===== src/rtl/spi_sram_controller_if.sv =====
// Request-port and SPI pin bundle between the core, the SRAM controller and the SRAM.
interface spi_sram_controller_if #(
  parameter int ADDR_LEN  = 17,
  parameter int WORD_SIZE = 16
);
  logic [ADDR_LEN-1:0]  mem_address;
  logic [WORD_SIZE-1:0] mem_write_value;
  logic                 mem_write_enable;
  logic                 mem_request;
  logic [WORD_SIZE-1:0] mem_read_value;
  logic                 mem_request_complete;
  logic                 mem_busy;
  logic                 sd_cs;
  logic                 sd_si;
  logic                 sd_so;
  logic                 sclk;

  // Core / SRAM side: issues requests and returns MISO.
  modport master (
    output mem_address, mem_write_value, mem_write_enable, mem_request, sd_so,
    input  mem_read_value, mem_request_complete, mem_busy, sd_cs, sd_si, sclk
  );

  // Controller side.
  modport slave (
    input  mem_address, mem_write_value, mem_write_enable, mem_request, sd_so,
    output mem_read_value, mem_request_complete, mem_busy, sd_cs, sd_si, sclk
  );
endinterface


===== src/rtl/spi_sram_controller.sv =====
// SPI mode-0 master for serial SRAM: one single-word read or write per request.
// Frame is {cmd, zero-extended address, data}, MSB first, N = 8 + ADDR_FIELD + WORD_SIZE bits.
module spi_sram_controller #(
  parameter int         WORD_SIZE  = 16,
  parameter int         ADDR_LEN   = 17,
  parameter int         ADDR_FIELD = 24,
  parameter int         CLK_DIV    = 2,
  parameter logic [7:0] READ_CMD   = 8'h03,
  parameter logic [7:0] WRITE_CMD  = 8'h02
) (
  input  logic                  clk,
  input  logic                  rst_n,
  input  logic                  ena,
  spi_sram_controller_if.slave  bus
);

  localparam int N     = 8 + ADDR_FIELD + WORD_SIZE;
  localparam int DIV_W = (CLK_DIV > 1) ? $clog2(CLK_DIV) : 1;
  localparam int BIT_W = $clog2(N + 1);

  typedef enum logic [1:0] {IDLE, SHIFT, DONE} state_t;

  state_t               state, state_nxt;
  logic [N-1:0]         shift_q;
  logic [WORD_SIZE-1:0] rx_q;
  logic [WORD_SIZE-1:0] read_q;
  logic [DIV_W-1:0]     div_q;
  logic [BIT_W-1:0]     bit_q;
  logic                 sclk_q;
  logic                 we_q;

  logic                  start;
  logic                  tick;
  logic                  last_fall;
  logic [ADDR_FIELD-1:0] addr_ext;
  logic [N-1:0]          frame;

  // Acceptance, divider wrap and final falling edge; frame built from the live request operands.
  always_comb begin
    start     = (state == IDLE) && ena && bus.mem_request;
    tick      = (div_q == DIV_W'(CLK_DIV - 1));
    last_fall = (state == SHIFT) && tick && sclk_q && (bit_q == BIT_W'(N - 1));
    addr_ext  = ADDR_FIELD'(bus.mem_address);
    frame     = {(bus.mem_write_enable ? WRITE_CMD : READ_CMD), addr_ext,
                 (bus.mem_write_enable ? bus.mem_write_value : {WORD_SIZE{1'b0}})};
  end

  // State register; reset wins over everything.
  always_ff @(posedge clk) begin
    if (!rst_n) state <= IDLE;
    else        state <= state_nxt;
  end

  // Next state: losing ena anywhere outside IDLE abandons the frame without a done pulse.
  always_comb begin
    state_nxt = state;
    if (!ena) begin
      state_nxt = IDLE;
    end else begin
      case (state)
        IDLE:    if (bus.mem_request) state_nxt = SHIFT;
        SHIFT:   if (last_fall)       state_nxt = DONE;
        DONE:    state_nxt = IDLE;
        default: state_nxt = IDLE;
      endcase
    end
  end

  // Shift engine: latch operands at acceptance, sample MISO on sclk rise, advance MOSI on sclk fall.
  always_ff @(posedge clk) begin
    if (!rst_n) begin
      shift_q <= '0;
      rx_q    <= '0;
      read_q  <= '0;
      div_q   <= '0;
      bit_q   <= '0;
      sclk_q  <= 1'b0;
      we_q    <= 1'b0;
    end else if (start) begin
      shift_q <= frame;
      we_q    <= bus.mem_write_enable;
      div_q   <= '0;
      bit_q   <= '0;
      sclk_q  <= 1'b0;
    end else if (state == SHIFT && ena) begin
      if (tick) begin
        div_q  <= '0;
        sclk_q <= ~sclk_q;
        if (!sclk_q) begin
          rx_q <= WORD_SIZE'({rx_q, bus.sd_so});
        end else begin
          shift_q <= shift_q << 1;
          bit_q   <= bit_q + 1'b1;
          if (last_fall && !we_q) read_q <= rx_q;
        end
      end else begin
        div_q <= div_q + 1'b1;
      end
    end else begin
      div_q  <= '0;
      bit_q  <= '0;
      sclk_q <= 1'b0;
    end
  end

  // Pin and status outputs decoded from state; MOSI is forced low outside the shift phase.
  always_comb begin
    bus.sd_cs                = (state != SHIFT);
    bus.mem_busy             = (state == SHIFT);
    bus.mem_request_complete = (state == DONE);
    bus.sclk                 = sclk_q;
    bus.sd_si                = (state == SHIFT) ? shift_q[N-1] : 1'b0;
    bus.mem_read_value       = read_q;
  end

endmodule

===== src/flat_wrapper.sv =====
// flat-port wrapper written by rule: the top's interface ports become plain ports
module spi_sram_controller_flat 
#(
  parameter int         WORD_SIZE  = 16,
  parameter int         ADDR_LEN   = 17,
  parameter int         ADDR_FIELD = 24,
  parameter int         CLK_DIV    = 2,
  parameter logic [7:0] READ_CMD   = 8'h03,
  parameter logic [7:0] WRITE_CMD  = 8'h02
)
  (clk, rst_n, ena, bus_mem_address, bus_mem_write_value, bus_mem_write_enable, bus_mem_request, bus_sd_so, bus_mem_read_value, bus_mem_request_complete, bus_mem_busy, bus_sd_cs, bus_sd_si, bus_sclk);
  spi_sram_controller_if #(.ADDR_LEN(ADDR_LEN), .WORD_SIZE(WORD_SIZE)) bus_i ();
  input  logic clk;
  input  logic rst_n;
  input  logic ena;
  input wire logic [$bits(bus_i.mem_address)-1:0] bus_mem_address;
  input wire logic [$bits(bus_i.mem_write_value)-1:0] bus_mem_write_value;
  input wire logic [$bits(bus_i.mem_write_enable)-1:0] bus_mem_write_enable;
  input wire logic [$bits(bus_i.mem_request)-1:0] bus_mem_request;
  input wire logic [$bits(bus_i.sd_so)-1:0] bus_sd_so;
  output wire logic [$bits(bus_i.mem_read_value)-1:0] bus_mem_read_value;
  output wire logic [$bits(bus_i.mem_request_complete)-1:0] bus_mem_request_complete;
  output wire logic [$bits(bus_i.mem_busy)-1:0] bus_mem_busy;
  output wire logic [$bits(bus_i.sd_cs)-1:0] bus_sd_cs;
  output wire logic [$bits(bus_i.sd_si)-1:0] bus_sd_si;
  output wire logic [$bits(bus_i.sclk)-1:0] bus_sclk;
  assign bus_i.mem_address = bus_mem_address;
  assign bus_i.mem_write_value = bus_mem_write_value;
  assign bus_i.mem_write_enable = bus_mem_write_enable;
  assign bus_i.mem_request = bus_mem_request;
  assign bus_i.sd_so = bus_sd_so;
  assign bus_mem_read_value = bus_i.mem_read_value;
  assign bus_mem_request_complete = bus_i.mem_request_complete;
  assign bus_mem_busy = bus_i.mem_busy;
  assign bus_sd_cs = bus_i.sd_cs;
  assign bus_sd_si = bus_i.sd_si;
  assign bus_sclk = bus_i.sclk;
  spi_sram_controller #(.WORD_SIZE(WORD_SIZE), .ADDR_LEN(ADDR_LEN), .ADDR_FIELD(ADDR_FIELD), .CLK_DIV(CLK_DIV), .READ_CMD(READ_CMD), .WRITE_CMD(WRITE_CMD)) u_core (.clk(clk), .rst_n(rst_n), .ena(ena), .bus(bus_i));
endmodule

===== config.mk =====
export PLATFORM = ihp-sg13g2
export DESIGN_NAME = spi_sram_controller_flat
export DESIGN_NICKNAME = d
export VERILOG_FILES = /design/src/rtl/spi_sram_controller_if.sv /design/src/rtl/spi_sram_controller.sv /design/src/flat_wrapper.sv
export SDC_FILE = /design/constraint.sdc
export NUM_CORES = 1
export LEC_CHECK = 0
export BUFFER_PORTS_ARGS = -buffer_cell sg13g2_buf_2
export CAP_MARGIN = 10
export CORE_ASPECT_RATIO = 0.75
export CORE_MARGIN = 20
export CORE_UTILIZATION = 35
export DETAILED_ROUTE_END_ITERATION = 12
export GPL_ROUTABILITY_DRIVEN = 0
export GPL_TIMING_DRIVEN = 0
export MAX_ROUTING_LAYER = Metal4
export PLACE_DENSITY = 0.55
export SYNTH_ARGS = -nofsm -noshare
export SYNTH_HDL_FRONTEND = slang
export SYNTH_SLANG_ARGS = --single-unit
export TNS_END_PERCENT = 100

===== constraint.sdc =====
create_clock -name clk -period 4.42 [get_ports clk]
set_input_delay 0.663 -clock clk [delete_from_list [all_inputs] [get_ports clk]]
set_output_delay 0.663 -clock clk [all_outputs]
set_load 0.01 [all_outputs]

==> results.py <==
metrics = {
    "routing": {
        "metal4_length_um": 89,
        "vias_per_cell": 5.374,
        "ant_nets": 0,
        "wl_metal3_um": 7295,
        "drt_first_pass_iters": 4,
        "drtIter0Drc": 146,
        "num_vias": 3305,
        "wl_metal2_um": 7473,
        "drt_wl_total_um": 14860,
        "avgRoutedWirePerCell_um": 24.16,
        "drc": 0,
    },
    "placement": {
        "hpwlAfterDp_um": 11860,
        "dpl_cell_area_sq_um": 8920,
        "port_buffers": 58,
    },
    "final_layout": {
        "n_antenna_cell": 0,
        "drive_above_1_share_pct": 13.66,
        "fin_area_sq_um": 9696,
        "final_core_util_pct": 47.44,
        "area_growth_pct": 29.02,
        "nets": 651,
        "final_cell_mix": "91 x dfrbpq_1, 91 x tiehi, 67 x a21oi_1",
    },
    "critical_path": {
        "crit_family": "simple AND/OR/NAND/NOR gates",
        "end_kind": "flop",
        "critical_path_class": "flop to flop",
        "required_ns": 4.60,
        "critPathArrivalTime_ns": 2.16,
        "cp-start-kind": "flop",
        "cpMaxStageDelayCell": "nor4_2",
        "critPathBufInv": 2,
        "crit_fanout": 8,
        "path_cells": "and4_2 > nand4_1 > nor4_2 > buf_8 > buf_1 > mux2_1",
        "cpPeakStageDelay_ns": 0.48,
    },
    "global_route": {
        "grt_max_degree": 17,
        "overflow": 0,
        "grt_pass1_vias": 3703,
        "antenna_found_initial": 0,
        "grt_pass1_wl_um": 23550,
        "grt.total_usage_pct": 8.208,
    },
    "logic_synthesis": {
        "seq_area_frac_synth_pct": 59.33,
        "synthCells": 414,
        "ys.warnings.count": 1,
        "syn_area_sq_um": 7515,
        "synthDistinctLibCells": 22,
        "yosys_register_bits": 91,
        "synth_area_per_cell_sq_um": 18.15,
    },
    "timing": {
        "slew_headroom_pct": 78.09,
        "hold-worst-slack_ns": 0.2859,
        "setup_viol": 0,
        "fmax_ghz": 0.5047,
        "hold_viol_final": 0,
        "drv_fanout": 1,
        "min_period_over_period_pct": 44.83,
        "worstMarginPinSlew_ns": 0.5495,
        "maxSlewViolCount": 0,
        "fin_setup_tns_ns": 0,
        "rsz0062_at_grt": "no",
        "min_period_ns": 1.981,
        "clock_skew_ns": 0.004526,
    },
    "clock_network": {
        "clock_sinks": 91,
        "numCtsBuffers": 17,
        "worstSkewPairLatency_ns": 0.30,
        "htree_num_levels": 4,
        "cts.repair.resized": 0,
        "cts_tree": "done",
        "hold_buffers": 0,
        "cts_setup_buffers": 0,
        "root_buffer": "buf_8",
        "cts.reportedPaths.clkPinSlew_ns": 0.03,
        "clock_path_buffers": 2,
    },
    "flow_run": {
        "drv_cap": 0,
    },
    "power_and_ir_drop": {
        "switching_share_pct": 14.78,
        "p_seq_share_pct": 57.0,
        "combPwrFrac_pct": 2.9,
        "clkPwrFrac_pct": 40.0,
        "vdd_drop_max_v": 0.002013,
        "internal_power_mw": 1.696,
        "p_per_area_nw_per_um2": 205.3,
        "p_leak_nw": 713.9,
        "finalPower_mw": 1.991,
        "switchingPower_mw": 0.2942,
    },
    "die": {
        "n_tap_cell": 0,
        "die_x_um": 209.2,
        "fp.coreArea_sq_um": 20440,
        "initial_utilization_pct": 36.77,
        "ioPinCount": 60,
        "die_height_um": 166.9,
        "rows": 32,
        "die_area_sq_um": 34920,
    },
    "hold_path": {
        "hp-class": "flop to flop",
    },
    "outcome": {
        "violations": "fanout limit",
        "status": "finished, violations left",
    },
}
==> path summary, 6_finish.rpt <==
path	start	end	slack, ns	cells after the start
setup / recovery	u_core.bus.sclk$_SDFFE_PP0P_	u_core.bus.mem_read_value[13]$_SDFFE_PN0P_	2.44	6
hold / removal	u_core.shift_q[41]$_SDFFE_PN0P_	u_core.shift_q[42]$_SDFFE_PN0P_	0.29	2
setup reg to reg	u_core.bus.sclk$_SDFFE_PP0P_	u_core.bus.mem_read_value[13]$_SDFFE_PN0P_	2.44	6
hold reg to reg	u_core.shift_q[41]$_SDFFE_PN0P_	u_core.shift_q[42]$_SDFFE_PN0P_	0.29	2
==> worst min-delay path, stage by stage, from the launching register on <==
cell and delay, ns:
dfrbpq_1 0.17, nand2_1 0.03, a21oi_1 0.05
==> per-layer routing <==
| layer | track usage (%) | vias up | part of all wire (%) |
|---|---|---|---|
| Metal1 | - | 1826 | - |
| Metal2 | 13.44 | 1450 | 50 |
| Metal3 | 10.48 | 29 | 49 |
| Metal4 | 0 | 0 | 0.60 |
| Metal5 | - | - | 0 |
==> kinds of logic (layout without fill, tap and decap cells) <==
| group | count (synthesis) | count (layout) | share of synthesized area (%) |
|---|---|---|---|
| flip-flops | 91 | 91 | 59.33 |
| other | 1 | 91 | 0.09659 |
| XOR/XNOR | 7 | 7 | 1.352 |
| buffers and inverters | 38 | 149 | 3.791 |
| AO/OA/AOI/OAI | 100 | 100 | 12.85 |
| multiplexers | 16 | 16 | 4.008 |
| AND/OR/NAND/NOR | 161 | 161 | 18.57 |
==> cell type report <==
class                      count  area, sq um
clock inverter                 5        27.22
timing repair buffer          89        751.2
tie                           91        660.4
sequential                    91         4458
multi-input combinational    284         2765
clock buffer                  17        749.3
inverter                       4        21.77
fill                        1233        10740
buffer                        34        263.1
==> power groups by stage <==
stage	clock network [mW]	registers [mW]	logic [mW]
after floorplan	0	1.14	0.0313
after global routing	0.841	1.14	0.0661
after detailed placement	0	1.15	0.0575
after global placement	0	1.15	0.0529
final	0.797	1.14	0.0583
after CTS	0.810	1.14	0.0576
==> Yosys cell counts <==
library cell / number / area (sq um)
buf_1: 33 / 239.5
inv_1: 4 / 21.77
a21oi_1: 67 / 607.8
buf_8: 1 / 23.59
and4_2: 1 / 16.33
nand3_1: 44 / 399.2
a22oi_1: 33 / 358.0
xor2_1: 5 / 72.58
nor4_2: 1 / 21.77
nor3_1: 3 / 27.22
tiehi: 1 / 7.258
nand2b_1: 17 / 154.2
xnor2_1: 2 / 29.03
nor2b_1: 5 / 45.36
nand4_1: 3 / 32.66
mux2_1: 10 / 181.4
and2_1: 34 / 308.4
mux2_2: 6 / 119.8
nand2_1: 42 / 304.8
nor2_1: 10 / 72.58
dfrbpq_1: 91 / 4458
and3_1: 1 / 12.70
==> metrics by stage <==
step | std cells | setup WS [ns]
3_3_place_gp | 562 | 2.546
5_1_grt | 615 | 2.302
3_5_place_dp | 593 | 2.316
6_report | 615 | 2.439
2_1_floorplan | 504 | 2.844
4_1_cts | 615 | 2.420
==> flip-flops by register name, indices dropped and copies added, names as in the netlist <==
register and flops:
u_core.bit_q 6, u_core.bus.mem_read_value 16, u_core.bus.sclk 1, u_core.div_q 1, u_core.rx_q 16, u_core.shift_q 48, u_core.state 2, u_core.we_q 1
No activity file was read; power rests on OpenSTA's default activity.
